### src/rtl/accum_resp_pkg.sv
// Shared definitions for the accum_resp responder: FSM state encoding and op codes.
package accum_resp_pkg;

  typedef enum logic [1:0] {
    IDLE   = 2'd0,
    ACK    = 2'd1,
    EXEC   = 2'd2,
    COMMIT = 2'd3
  } state_t;

  localparam logic OP_ADD = 1'b1;
  localparam logic OP_SUB = 1'b0;

endpackage

### src/rtl/accum_resp_if.sv
// Request/commit bus between an initiator (master) and the accum_resp responder (slave).
interface accum_resp_if #(
  parameter int W = 8
);
  // val_op is a level held by the initiator until op_ack rises; op_ack then stays
  // high until val_op drops; data_in/a_s are captured once, on acceptance.
  // op_commit is a single-cycle pulse qualifying data_out/ovf.
  logic [W-1:0] data_in;
  logic         a_s;
  logic         val_op;
  logic         op_ack;
  logic         op_commit;
  logic [W-1:0] data_out;
  logic         ovf;

  modport master (
    output data_in, a_s, val_op,
    input  op_ack, op_commit, data_out, ovf
  );

  modport slave (
    input  data_in, a_s, val_op,
    output op_ack, op_commit, data_out, ovf
  );
endinterface

### src/rtl/accum_resp_sat_addsub.sv
// Unsigned W-bit add/subtract that clamps to 2^W-1 on carry and to 0 on borrow.
module accum_resp_sat_addsub
  import accum_resp_pkg::*;
#(
  parameter int W = 8
) (
  input  logic [W-1:0] a,
  input  logic [W-1:0] b,
  input  logic         op,
  output logic [W-1:0] y,
  output logic         sat
);

  logic [W:0] ext;

  always_comb begin
    ext = '0;
    y   = '0;
    sat = 1'b0;
    case (op)
      OP_ADD: begin
        ext = {1'b0, a} + {1'b0, b};
        sat = ext[W];
        y   = sat ? '1 : ext[W-1:0];
      end
      OP_SUB: begin
        ext = {1'b0, a} - {1'b0, b};
        sat = ext[W];
        y   = sat ? '0 : ext[W-1:0];
      end
    endcase
  end

endmodule

### src/rtl/accum_resp.sv
// Saturating accumulator responder: IDLE->ACK->EXEC->COMMIT handshake FSM.
// Define SCAN_CHAIN_EN to enable the serial scan chain over the accumulator.
module accum_resp
  import accum_resp_pkg::*;
#(
  parameter int W        = 8,
  parameter int EXEC_CYC = 2
) (
  input  logic          clk,
  input  logic          reset,
  accum_resp_if.slave   bus,
  input  logic          sen,
  input  logic          scan_ce,
  input  logic          sin,
  output logic          sout,
  output state_t        fsm_state
);

  localparam int CW = $clog2(EXEC_CYC) + 1;

  state_t         state;
  logic [CW-1:0]  cnt;
  logic [W-1:0]   acc;
  logic [W-1:0]   opnd;
  logic           op;
  logic [W-1:0]   result;
  logic           sat;
  logic [W-1:0]   data_q;
  logic           ovf_q;
  logic           ack_q;
  logic           commit_q;
  logic           scan_block;
  logic           scan_shift;
  logic           scan_bit;

`ifdef SCAN_CHAIN_EN
  assign scan_block = sen;
  assign scan_shift = sen & scan_ce;
  assign scan_bit   = sin;
  assign sout       = acc[0];
`else
  logic unused_scan;
  assign unused_scan = ^{sen, scan_ce, sin};
  assign scan_block  = 1'b0;
  assign scan_shift  = 1'b0;
  assign scan_bit    = 1'b0;
  assign sout        = 1'b0;
`endif

  accum_resp_sat_addsub #(.W(W)) u_alu (
    .a   (acc),
    .b   (opnd),
    .op  (op),
    .y   (result),
    .sat (sat)
  );

  always_ff @(posedge clk) begin
    if (!reset) begin
      state    <= IDLE;
      cnt      <= '0;
      acc      <= '0;
      opnd     <= '0;
      op       <= OP_SUB;
      data_q   <= '0;
      ovf_q    <= 1'b0;
      ack_q    <= 1'b0;
      commit_q <= 1'b0;
    end else begin
      case (state)
        IDLE: begin
          if (bus.val_op && !scan_block) begin
            opnd  <= bus.data_in;
            op    <= bus.a_s;
            ack_q <= 1'b1;
            state <= ACK;
          end else if (scan_shift) begin
            acc <= {scan_bit, acc[W-1:1]};
          end
        end
        ACK: begin
          if (!bus.val_op) begin
            ack_q <= 1'b0;
            cnt   <= CW'(EXEC_CYC - 1);
            state <= EXEC;
          end
        end
        EXEC: begin
          // cnt counts down the remaining edges; the commit lands on the edge that sees 0
          if (cnt == '0) begin
            acc      <= result;
            data_q   <= result;
            ovf_q    <= sat;
            commit_q <= 1'b1;
            state    <= COMMIT;
          end else begin
            cnt <= cnt - CW'(1);
          end
        end
        COMMIT: begin
          commit_q <= 1'b0;
          state    <= IDLE;
        end
        default: state <= IDLE;
      endcase
    end
  end

  assign bus.op_ack    = ack_q;
  assign bus.op_commit = commit_q;
  assign bus.data_out  = data_q;
  assign bus.ovf       = ovf_q;
  assign fsm_state     = state;

endmodule
### src/flat_wrapper.sv
// flat-port wrapper written by rule: the top's interface ports become plain ports
module accum_resp_flat import accum_resp_pkg::*;
#(
  parameter int W        = 8,
  parameter int EXEC_CYC = 2
)
  (clk, reset, sen, scan_ce, sin, sout, fsm_state, bus_data_in, bus_a_s, bus_val_op, bus_op_ack, bus_op_commit, bus_data_out, bus_ovf);
  accum_resp_if #(.W(W)) bus_i ();
  input  logic clk;
  input  logic reset;
  input  logic sen;
  input  logic scan_ce;
  input  logic sin;
  output logic sout;
  output state_t fsm_state;
  input wire logic [$bits(bus_i.data_in)-1:0] bus_data_in;
  input wire logic [$bits(bus_i.a_s)-1:0] bus_a_s;
  input wire logic [$bits(bus_i.val_op)-1:0] bus_val_op;
  output wire logic [$bits(bus_i.op_ack)-1:0] bus_op_ack;
  output wire logic [$bits(bus_i.op_commit)-1:0] bus_op_commit;
  output wire logic [$bits(bus_i.data_out)-1:0] bus_data_out;
  output wire logic [$bits(bus_i.ovf)-1:0] bus_ovf;
  assign bus_i.data_in = bus_data_in;
  assign bus_i.a_s = bus_a_s;
  assign bus_i.val_op = bus_val_op;
  assign bus_op_ack = bus_i.op_ack;
  assign bus_op_commit = bus_i.op_commit;
  assign bus_data_out = bus_i.data_out;
  assign bus_ovf = bus_i.ovf;
  accum_resp #(.W(W), .EXEC_CYC(EXEC_CYC)) u_core (.clk(clk), .reset(reset), .bus(bus_i), .sen(sen), .scan_ce(scan_ce), .sin(sin), .sout(sout), .fsm_state(fsm_state));
endmodule
### config.mk
export PLATFORM = ihp-sg13g2
export DESIGN_NAME = accum_resp_flat
export DESIGN_NICKNAME = d
export VERILOG_FILES = /design/src/rtl/accum_resp_pkg.sv /design/src/rtl/accum_resp_if.sv /design/src/rtl/accum_resp_sat_addsub.sv /design/src/rtl/accum_resp.sv /design/src/flat_wrapper.sv
export SDC_FILE = /design/constraint.sdc
export NUM_CORES = 1
export LEC_CHECK = 0
export ABC_AREA = 1
export BUFFER_PORTS_ARGS = -buffer_cell sg13g2_buf_4
export CORE_MARGIN = 25
export CORE_UTILIZATION = 51
export DETAILED_ROUTE_END_ITERATION = 10
export PLACE_DENSITY = 0.76
export SLEW_MARGIN = 0
export SYNTH_ARGS = -nofsm -noshare
export SYNTH_HDL_FRONTEND = slang
export SYNTH_SLANG_ARGS = --single-unit
### constraint.sdc
create_clock -name clk -period 1.2 [get_ports clk]
set_input_delay 0.12 -clock clk [delete_from_list [all_inputs] [get_ports clk]]
set_output_delay 0.12 -clock clk [all_outputs]
set_load 0.05 [all_outputs]
Word-level counts from Yosys, hierarchy flattened --
Cells that the tools add are included.
Word-level totals: input port bits 15, bits in registers 24, output and inout bits 14
Operators by class: bitwise gates (word level) 1, eq/ne operators 7, muxes and demuxes 16, reductions and logical operators 11, add/subtract/negate cells 3
Operators by type and width (number):
- 8-bit 2-to-1 mux | 2
- 8-bit one-hot mux with 2 select lines | 1
- 2-bit 2-to-1 mux | 5
- 8-bit by 8-bit adder with 9-bit output | 1
- 3-bit AND reduction | 3
- 8-bit by 8-bit subtractor with 9-bit output | 1
- 2-bit one-hot mux with 4 select lines | 1
- 2-bit != test (second input constant) | 3
- 1-bit one-hot mux with 2 select lines | 3
- 2-bit AND reduction | 3
- 2-bit nonzero test | 3
- 2-bit equality test (second input constant) | 2
- 2-bit zero test | 2
- 2-bit one-hot mux with 2 select lines | 1
- 1-bit 2-to-1 mux | 3
- 2-bit by 1-bit equality test with 1-bit output (second input constant) | 1
- 2-bit by 1-bit != test with 1-bit output (second input constant) | 1
- 2-bit by 1-bit subtractor with 2-bit output (second input constant) | 1
- 1-bit NOT | 1

Depth between registers and ports, before layout --
Gate-level depths: netlist of the first run.
depth after elaboration 3, gate-level depth with buffers 17, gate-level depth less buffers 17

Modules after synthesis --
A second synthesis of the first run with hierarchy kept.
Unflattened totals: cells, all modules 260, area total of the unflattened synthesis 3363.9 um2
Modules (own cells, without submodules):
- accum_resp | instances 1, cells each 150, sequential area each 1175.7 um2, area an instance 2273.4 um2
- accum_resp_sat_addsub | instances 1, cells each 110, sequential area each 0.0 um2, area an instance 1090.4 um2

Worst setup path before layout of the first run --
Ideal clock, no wire load.
path type register to register, start reg u_core.acc[1], end reg u_core.acc[1], arrival time 1.354 ns, data required time 1.075 ns, path buffers 0, stages on the path, launching flop included 18, path slack -0.279 ns, library setup time 0.125 ns, cell sequence dfrbpq_1 -> xnor2_1 -> nand2_2 -> nand2_2 -> nand2_2 -> nand2_2 -> nand2_2 -> nand2_2 -> nand2_2 -> nand2_2 -> nand2_2 -> nand2_2 -> nand2_2 -> nand2_2 -> nand2_2 -> nand2_2 -> nand3_1 -> a21oi_1
On the way: word-level cells in the longest chain between the ends 3
Ends and longest elaborated chain:
- start, declared | line accum_resp.sv:23 | logic [W-1:0] acc;
- start signal, assigned | line accum_resp.sv:78 | acc <= {scan_bit, acc[W-1:1]};
- start signal, assigned | line accum_resp.sv:91 | acc <= result;
- 8-bit by 8-bit subtractor with 9-bit output or 8-bit by 8-bit adder with 9-bit output (tied branches) | line accum_resp_sat_addsub.sv:27, accum_resp_sat_addsub.sv:22
- 8-bit 2-to-1 mux, on equally long branches | line accum_resp_sat_addsub.sv:29, accum_resp_sat_addsub.sv:24
- 8-bit one-hot mux with 2 select lines * | line accum_resp_sat_addsub.sv:20 | case (op)
Every way passes the cells marked *; elsewhere a longest branch is shown, timed or not. A chain may end at the register's enable or synchronous reset.

Worst setup path in the final report of the first run --
start reg u_core.opnd[1], end reg u_core.acc[2]
On the way: word-level cells in the longest chain between the ends 3
Ends and longest elaborated chain:
- start, declared | line accum_resp.sv:24 | logic [W-1:0] opnd;
- start signal, assigned | line accum_resp.sv:73 | opnd <= bus.data_in;
- 8-bit by 8-bit subtractor with 9-bit output or 8-bit by 8-bit adder with 9-bit output (tied branches) | line accum_resp_sat_addsub.sv:27, accum_resp_sat_addsub.sv:22
- 8-bit 2-to-1 mux, on equally long branches | line accum_resp_sat_addsub.sv:29, accum_resp_sat_addsub.sv:24
- 8-bit one-hot mux with 2 select lines * | line accum_resp_sat_addsub.sv:20
Marks and branches as above.

==> results by group, run 1 <==
Status
  • Status: finished, violations left
  • Violated checks: negative setup slack

Clock network
  • Clock buffer depth: 2
  • Root Driver: buf_4
  • CTS clk-pin slew, worst paths: 0.05 ns
  • Latest clock arrival within the worst-skew pair: 0.20 ns
  • H-tree depth: 2
  • Post-CTS Hold Fix Bufs: 0
  • Total CTS buffers: 5
  • CTS tree: done
  • Clock Sinks: 24

Place
  • GPL Wtd Cong: 0.453
  • Hpwl dp: 4070 µm
  • Pre-CTS WS: -0.121 ns
  • Placed insts: 292
  • Count of input and output buffers: 24

Worst setup path
  • Cell repeated most along the worst path: buf_1
  • CP delay by family, top: buffers and inverters
  • Buffers & Inverters on Critical Path: 8
  • Setup CP Type: reg2reg
  • Worst path arrival time: between 1 and 1.5 ns
  • CP cell instances: xnor2_1, nand2_2, nand2_2, buf_1, buf_1, buf_1, buf_1, buf_1, buf_1, buf_1, buf_1, xnor2_1, nand3_1, a21oi_1
  • Crit path largest cell delay: 0.21 ns
  • Register-to-register setup slack: -0.17 ns
  • Slowest stage cell, crit path: dfrbpq_2
  • Worst setup EP type: flop
  • Setup crit start kind: flop
  • Max Fanout on Critical Path: 4
  • CP Data Required Time: 1.27 ns

STA
  • Post-route worst setup slack: -0.170 ns
  • Setup violators final: 9
  • Max-fanout violation count: 0
  • RSZ-0062 raised after global routing: yes
  • Slew of the pin with the lowest slew margin: 0.244 ns
  • Worst rel slew slack: 0.903
  • Total negative slack: -1.31 ns
  • Period utilisation layout: 1.14
  • Maximum clock frequency: 730 MHz
  • Clk_skew: 0.00378 ns
  • Slew Limit Fails: 0
  • Hold WS: ~0.089 ns
  • Post-layout min period: 1.37 ns
  • Hold Violations, Final: 0

Logic synthesis
  • Syn Inst Count: 209
  • Yosys warnings: 1
  • Area contributors post-synth: dfrbpq_1 (42%), a21oi_1 (9.2%), o21ai_1 (7.5%)
  • Top FF cell, synth: dfrbpq_1
  • Synth top cells by count: a21oi_1 (28), inv_1 (28), dfrbpq_1 (24)
  • Syn Area/Cell: 13.3 µm²
  • Post-synth top area share: 0.424
  • Sequential share of the synthesized area: 0.424
  • Largest area contributor in the synthesized netlist: dfrbpq_1
  • FF+latch count, synth: 24
  • Yosys cell types: 18
  • Cell area after technology mapping: ~0.0028 mm²

Detailed routing
  • WL Metal2: 3150 µm
  • Routed Antenna Nets: 0
  • Drt pass-1 iters: 4
  • Starting DRT DRC Count: 136
  • Via count: 1644
  • Vias/cell: 5.09
  • WL final: 5700 µm
  • Wire per inst: around 18 µm
  • Metal4 Wirelength: 373 µm
  • Metal3 WL: approximately 2200 µm
  • DRC violations left: 0

Die
  • Tapcells: 0
  • Die area: 0.0153 mm²
  • Die width: 124 µm
  • Core area: 0.00524 mm²
  • Die Y: 124 µm
  • Io pins: 29
  • Initial Util: 0.529
  • Num rows: 19

Cells and area
  • Fin cells: roughly 320
  • Fillers: 260
  • Area grow syn2layout: 39.0%
  • Area of the multi-input gates: 0.00138 mm²
  • Storage element area: around 0.0012 mm²
  • ANT cells: 0
  • Share of post-route cells with drive strength above 1: 0.192
  • Final Net Count: 337

Global route
  • Gr usage total: 0.0521
  • Largest net degree at the start of global routing: 9
  • First-pass GRT wire length: 9190 µm
  • Antenna violations before repair: 0
  • Gr ovfl total: 0
  • Number of global-route vias before repair: 1547

Pwr
  • Combinational Power Share: 0.242
  • Sw frac: 0.244
  • Pleak: 109 nW
  • Total power draw: 2.04 mW
  • Cell Pwr Density: 529 mW/mm²
  • Internal Pwr Total: between 1.5 and 2 mW
  • Seq pwr share: 0.576
  • Clock power share: 0.182
  • Sw power: 498 µW
  • IR drop worst, VDD: 5.15 mV

Job
  • Max Cap Violations: 0

Hold path
  • Class of the worst hold path: in2reg
## power by group through the flow
| stage | Clock, mW | Combinational (mW) | Sequential, mW |
|---|---|---|---|
| floorplan | 0 | 0.245 | 1.22 |
| global placement | 0 | 0.437 | 1.19 |
| detailed placement | 0 | 0.441 | 1.19 |
| CTS | 0.380 | 0.472 | 1.17 |
| finish | 0.371 | 0.494 | 1.17 |
| global route | 0.408 | 0.546 | 1.18 |
## final timing paths
check / startpoint / end / depth (start not counted)
max: u_core.opnd[1]$_SDFFE_PN0P_ / u_core.acc[2]$_SDFFE_PN0P_ / 14
min: reset / u_core.acc[7]$_SDFFE_PN0P_ / 3
min reg2reg: u_core.cnt[1]$_SDFFE_PN0P_ / u_core.cnt[1]$_SDFFE_PN0P_ / 2
max reg2reg: u_core.opnd[1]$_SDFFE_PN0P_ / u_core.acc[2]$_SDFFE_PN0P_ / 14
## flip-flops by register name, summed over array words and instances, names as in the netlist
name                  cells
u_core.bus.op_commit      1
u_core.acc                8
u_core.fsm_state          2
u_core.bus.op_ack         1
u_core.opnd               8
u_core.op                 1
u_core.bus.ovf            1
u_core.cnt                2
## cell families (layout without fill, tap and decap cells)
family,count (synthesis),count (layout),share of synthesized area
and+or+nand+nor,85,85,0.270
AOI/OAI and AO/OA,51,51,0.167
buffers and inverters,36,127,0.0760
DFF,24,24,0.424
xor gates and xnor gates,11,11,0.0576
other,2,25,0.00524
## metal layers
metal | share of wire | GRT usage
Metal5 | 0 | 0
Metal4 | 0.065 | 0
Metal3 | 0.38 | 0.0700
Metal2 | 0.55 | 0.148
## worst min-delay path, cell delays in order
cell and delay, ns:
buf_4 0.07, o21ai_1 0.04, a21oi_1 0.03
## cells in the final DEF (no fill, tap or decap)
cell,Yosys,routed
a21oi_1,28,26
a21oi_2,0,2
buf_1,7,65
buf_2,0,2
buf_4,0,31
dfrbpq_1,24,18
dfrbpq_2,0,6
inv_1,28,28
inv_2,1,1
nand2_1,23,22
nand2_2,19,20
nand2b_1,3,3
nand3_1,17,17
nand3b_1,1,1
nor2_1,11,11
nor2b_1,8,8
nor3_1,3,3
o21ai_1,23,23
tiehi,1,24
tielo,1,1
xnor2_1,5,5
xor2_1,6,6
## through the flow
step	utilization	cell area, µm²
5_1_grt	0.735	3850
4_1_cts	0.731	3830
3_3_place_gp	0.682	3570
6_report	0.735	3850
3_5_place_dp	0.682	3570
2_1_floorplan	-	2950
## final cells by class
class,instances,share of cell area
inverter,29,0.0415
multi-input combinational,147,0.359
tie,25,0.0471
timing repair buffer,90,0.220
sequential,24,0.308
clock buffer,8,0.0245
## repair_timing
| item | CTS | global route |
|---|---|---|
| setup buffers | 20 | 3 |
| setup endpoints to repair | 9 | 9 |
| gates resized for setup | 4 | 1 |
| pin swaps | 5 | 5 |
(Power assumes the default switching activity.)
==> inputs of run 2 (changes only) <==
Settings changed: CORE_UTILIZATION 51 to 55, PLACE_DENSITY 0.76 to 0.78.
Clock period 1.2 ns to 1.6 ns, I/O delays scaled along.
==> results by group, run 2 (synthesized netlist as in run 1, its figures left out) <==
Status
  • Status: completed

Clock network
  • Post-CTS Hold Fix Bufs: 0
  • CTS clk-pin slew, worst paths: 0.04 ns
  • Clock buffer depth: 2
  • Latest clock arrival within the worst-skew pair: 0.19 ns
  • Root Driver: buf_4
  • Clock Sinks: 24
  • CTS tree: done
  • H-tree depth: 2
  • Total CTS buffers: 5

Detailed routing
  • Metal4 Wirelength: 94 µm
  • WL final: approximately 4900 µm
  • Wire per inst: ~18 µm
  • DRC violations left: 0
  • Drt pass-1 iters: 4
  • WL Metal2: 2730 µm
  • Routed Antenna Nets: 0
  • Vias/cell: 5.05
  • Starting DRT DRC Count: 80
  • Via count: 1349
  • Metal3 WL: 2030 µm

Pwr
  • Pleak: between 100 and 150 nW
  • Cell Pwr Density: between 400 and 500 mW/mm²
  • IR drop worst, VDD: 6.81 mV

STA
  • Hold Violations, Final: 0
  • Slew of the pin with the lowest slew margin: 0.226 ns
  • Period utilisation layout: 0.898
  • Worst rel slew slack: 0.910
  • Maximum clock frequency: 696 MHz
  • Post-layout min period: 1.44 ns
  • Max-fanout violation count: 0
  • Clk_skew: a little over 0.004 ns
  • Hold WS: about 0.16 ns
  • Slew Limit Fails: 0
  • Post-route worst setup slack: 0.163 ns
  • Setup violators final: 0

Die
  • Die Y: 121 µm
  • Core area: around 0.0048 mm²
  • Initial Util: 0.581
  • Die area: 0.0146 mm²
  • Tapcells: 0
  • Io pins: 29
  • Die width: 121 µm
  • Num rows: 18

Worst setup path
  • Cell depth of the worst setup path: 14
  • Crit path from: u_core.acc[1]$_SDFFE_PN0P_
  • Setup crit start kind: flop
  • Reg-to-reg critical path startpoint: u_core.acc[1]$_SDFFE_PN0P_
  • Crit path largest cell delay: 0.21 ns
  • Worst path arrival time: 1.51 ns
  • Crit path to: u_core.acc[5]$_SDFFE_PN0P_
  • Register-to-register setup slack: between 0.15 and 0.2 ns
  • Slowest stage cell, crit path: dfrbpq_2
  • CP Data Required Time: 1.68 ns
  • Setup CP Type: reg2reg
  • CP delay by family, top: simple AND/OR/NAND/NOR gates
  • Max Fanout on Critical Path: 8
  • CP cell instances: nor2_1, o21ai_1, nand2_1, o21ai_1, nand2_2, nand3_1, nand3_1, nand3_1, nand2_2, nand2_1, nand2_2, nand2_2, nor2b_1, a21oi_1
  • Buffers & Inverters on Critical Path: 0
  • Cell repeated most along the worst path: nand2_2
  • R2R Path End: u_core.acc[5]$_SDFFE_PN0P_
  • Worst setup EP type: flop
  • Cell count of the worst reg-to-reg path: 14

Global route
  • Gr usage total: 0.0498
  • First-pass GRT wire length: 7930 µm
  • Largest net degree at the start of global routing: 9
  • Gr ovfl total: 0
  • Antenna violations before repair: 0
  • Number of global-route vias before repair: about 1400

Cells and area
  • Fin cells: 267
  • Area grow syn2layout: 23.1%
  • Most common cell after layout, fill and taps aside: buf_4
  • Final Net Count: ~280
  • ANT cells: 0
  • Biggest regs: u_core.acc (8), u_core.opnd (8)
  • Share of post-route cells with drive strength above 1: 0.199
  • Commonest cells after routing, fill and taps aside: buf_4 (29), inv_1 (28), a21oi_1 (28), tiehi (24)

Place
  • GPL Wtd Cong: 0.474
  • Pre-CTS WS: 0.137 ns
  • Hpwl dp: 3870 µm
  • Placed insts: roughly 260
  • Count of input and output buffers: 24

Job
  • Max Cap Violations: 0

Hold path
  • Class of the worst hold path: in2reg
==> run 2: cell types whose count changed in the layout (fill, tap and decap cells not counted), moves of 2 or more <==
cell,change
a21oi_2,-2
dfrbpq_1,+2
a21oi_1,+2
buf_1,-52
buf_4,-2
dfrbpq_2,-2
buf_2,-2
==> run 2: per-stage QoR <==
stage / power [mW] / area (µm²) / util / setup TNS (ns)
2_1_floorplan: 1.10 / 2940 / - / 0
3_3_place_gp: 1.17 / 3290 / 0.691 / 0
3_5_place_dp: 1.18 / 3290 / 0.691 / 0
4_1_cts: 1.41 / 3370 / 0.706 / 0
5_1_grt: 1.48 / 3410 / 0.715 / -0.0416
6_report: 1.41 / 3410 / 0.715 / 0
==> run 2: power breakdown <==
| part | switching (mW) | total (mW) | internal, mW |
|---|---|---|---|
| Combinational | 0.177 | 0.288 | 0.111 |
| Clock | 0.120 | 0.235 | 0.115 |
| Sequential | 0.0232 | 0.884 | 0.861 |
==> run 2: worst register-to-register path, stage by stage, from the launching register on <==
cell,delay (ns)
dfrbpq_2,0.21
nor2_1,0.07
o21ai_1,0.09
nand2_1,0.06
o21ai_1,0.08
nand2_2,0.05
nand3_1,0.10
nand3_1,0.07
nand3_1,0.12
nand2_2,0.05
nand2_1,0.07
nand2_2,0.04
nand2_2,0.13
nor2b_1,0.11
a21oi_1,0.08
==> run 2: area by class of cell <==
type	count	area (µm²)
Timing Repair Buffer	37	443
Clock buffer	5	72.6
Fill cell	242	1360
Inverter	29	160
Multi-Input combinational cell	147	1370
Sequential cell	24	1180
Tie cell	25	181
==> run 2: timing repair <==
item                       4_1_cts  5_1_grt
setup endpoints to repair        0        9
setup buffers                    0        5
resized for setup                0        4
==> run 2: routing by layer <==
| metal | GRT usage | vias to the layer above | share of wire |
|---|---|---|---|
| Metal2 | 0.127 | 543 | 0.56 |
| Metal1 | - | 788 | - |
| Metal3 | 0.0776 | 18 | 0.42 |
| Metal5 | 0 | - | 0 |
| Metal4 | 0 | 0 | 0.019 |
==> run 2: how the worst min path moves through the flow <==
stage,from,endpoint,slack [ns],cells past startpoint
3_5_place_dp,u_core.cnt[1]$_SDFFE_PN0P_,u_core.cnt[1]$_SDFFE_PN0P_,0.29,2
4_1_cts,reset,u_core.opnd[1]$_SDFFE_PN0P_,0.15,3
5_1_grt,reset,u_core.opnd[4]$_SDFFE_PN0P_,0.16,3
3_3_place_gp,u_core.cnt[1]$_SDFFE_PN0P_,u_core.cnt[1]$_SDFFE_PN0P_,0.29,2
6_report,reset,u_core.opnd[2]$_SDFFE_PN0P_,0.16,3
2_1_floorplan,u_core.cnt[1]$_SDFFE_PN0P_,u_core.cnt[1]$_SDFFE_PN0P_,0.27,2
==> inputs of run 3 (changes only) <==
Settings changed: CORE_UTILIZATION 55 to 28, PLACE_DENSITY 0.78 to 0.44.
==> results by group, run 3 (synthesized netlist as in run 1, its figures left out) <==
Status
  • Status: completed

Place
  • GPL Wtd Cong: 0.463
  • Hpwl dp: roughly 4300 µm
  • Count of input and output buffers: 24
  • Placed standard-cell area: 0.00332 mm²

Detailed routing
  • Drt pass-1 iters: 4
  • WL final: approximately 5500 µm
  • DRC violations left: 0
  • Starting DRT DRC Count: 54
  • Via count: ~1300
  • Vias/cell: 4.97
  • Routed Antenna Nets: 0
  • Wire per inst: 20.4 µm

Worst setup path
  • CP cell instances: nor2_1, o21ai_1, nand2_1, o21ai_1, nand2_2, nand3_1, nand3_1, nand3_1, nand2_2, nand2_2, nand2_2, nand2_2, nor2b_1, a21oi_1
  • Max Fanout on Critical Path: 8
  • Reg-to-reg critical path startpoint: u_core.opnd[1]$_SDFFE_PN0P_
  • Slowest stage cell, crit path: dfrbpq_2
  • Cell count of the worst reg-to-reg path: 14
  • Cell repeated most along the worst path: nand2_2
  • Setup crit start kind: flop
  • Worst path arrival time: 1.54 ns
  • Crit path largest cell delay: ~0.2 ns
  • Worst setup EP type: flop
  • CP Data Required Time: 1.68 ns
  • Setup CP Type: reg2reg
  • Register-to-register setup slack: 0.14 ns
  • R2R Path End: u_core.acc[4]$_SDFFE_PN0P_

Pwr
  • Pleak: 378 nW
  • Total power draw: between 1 and 1.5 mW
  • IR drop worst, VDD: 1.90 mV
  • Cell Pwr Density: 415 mW/mm²

Die
  • Core area: 0.00934 mm²
  • Die area: 0.0223 mm²
  • Tapcells: 0
  • Die Y: 149 µm
  • Die width: ~150 µm
  • Io pins: 29
  • Num rows: 25
  • Initial Util: 0.297

Global route
  • Gr ovfl total: 0
  • Antenna violations before repair: 0
  • Number of global-route vias before repair: about 1400
  • First-pass GRT wire length: about 8600 µm
  • Largest net degree at the start of global routing: 9
  • Gr usage total: 0.0352

Hold path
  • Worst hold start: reset
  • Hold Crit Depth: 3
  • Class of the worst hold path: in2reg
  • Hold EP: u_core.opnd[3]$_SDFFE_PN0P_

STA
  • RSZ-0062 raised after global routing: no
  • Maximum clock frequency: 685 MHz
  • Post-layout min period: 1.46 ns
  • Slew Limit Fails: 0
  • Setup violators final: 0
  • Clk_skew: 0.00413 ns
  • Max-fanout violation count: 0
  • Hold Violations, Final: 0
  • Total negative slack: 0 ns
  • Worst rel slew slack: 0.877
  • Slew of the pin with the lowest slew margin: 0.309 ns
  • Period utilisation layout: 0.913

Cells and area
  • ANT cells: 0
  • Most common cell after layout, fill and taps aside: buf_4
  • Final Cell Area: 0.00345 mm²
  • Biggest regs: u_core.acc (8), u_core.opnd (8)
  • Commonest cells after routing, fill and taps aside: buf_4 (29), inv_1 (28), a21oi_1 (28), tiehi (24), o21ai_1 (23)
  • Share of post-route cells with drive strength above 1: 0.210
  • Area grow syn2layout: 24.6%
  • Final Net Count: 288

Clock network
  • Total CTS buffers: 5
  • CTS clk-pin slew, worst paths: 0.05 ns
  • Root Driver: buf_4
  • H-tree depth: 2
  • Latest clock arrival within the worst-skew pair: 0.19 ns
  • CTS tree: done
  • Clock Sinks: 24
  • Clock buffer depth: 2

Job
  • Max Cap Violations: 0
-- run 3: cell type report --
cell class | count | area, µm²
fill | 641 | 5890
timing repair buffer | 41 | 474
multi-input combinational | 147 | 1380
tie | 25 | 181
clock buffer | 5 | 72.6
sequential | 24 | 1180
inverter | 29 | 160
-- run 3: where the power goes --
part	switching, mW	internal [mW]	total [mW]
clock	0.137	0.116	0.253
sequential	0.0231	0.860	0.883
combinational	0.183	0.114	0.297
-- run 3: through the flow --
step / hold WS (ns) / setup WS [ns] / util / std cells
floorplan: 0.269 / 0.121 / - / 232
global placement: 0.286 / 0.110 / 0.355 / 260
detailed placement: 0.285 / 0.110 / 0.355 / 260
CTS: 0.148 / 0.0968 / 0.363 / 265
global route: 0.148 / 0.00790 / 0.369 / 271
finish: 0.153 / 0.140 / 0.369 / 271
-- run 3: how the worst max path moves through the flow --
stage | from | to | cells after the start
floorplan | u_core.acc[1]$_SDFFE_PN0P_ | u_core.acc[1]$_SDFFE_PN0P_ | 17
global route | u_core.acc[1]$_SDFFE_PN0P_ | u_core.acc[2]$_SDFFE_PN0P_ | 14
detailed placement | u_core.acc[1]$_SDFFE_PN0P_ | u_core.acc[6]$_SDFFE_PN0P_ | 14
CTS | u_core.acc[1]$_SDFFE_PN0P_ | u_core.acc[6]$_SDFFE_PN0P_ | 14
finish | u_core.opnd[1]$_SDFFE_PN0P_ | u_core.acc[4]$_SDFFE_PN0P_ | 14
global placement | u_core.acc[1]$_SDFFE_PN0P_ | u_core.acc[5]$_SDFFE_PN0P_ | 14
-- run 3: critical path: cells and delay by family (launching register included) --
| kind | cells | cell delay (ns) |
|---|---|---|
| AND/OR/NAND/NOR | 11 | 0.89 |
| AO/OA/AOI/OAI | 3 | 0.27 |
| flip-flops | 1 | 0.20 |
-- run 3: what timing repair did --
action | 4_1_cts | 5_1_grt
hold buffers | 0 | 0
gates resized for setup | 0 | 7
setup endpoints to repair | 0 | 9
setup buffers | 0 | 6
-- run 3: layer usage --
metal   vias up  track usage  routed length [µm]
Metal1      788            -                   -
Metal2      552       0.0857                3100
Metal3        6       0.0580                2400
Metal4        0            0                  29
Metal5        -            0                   0
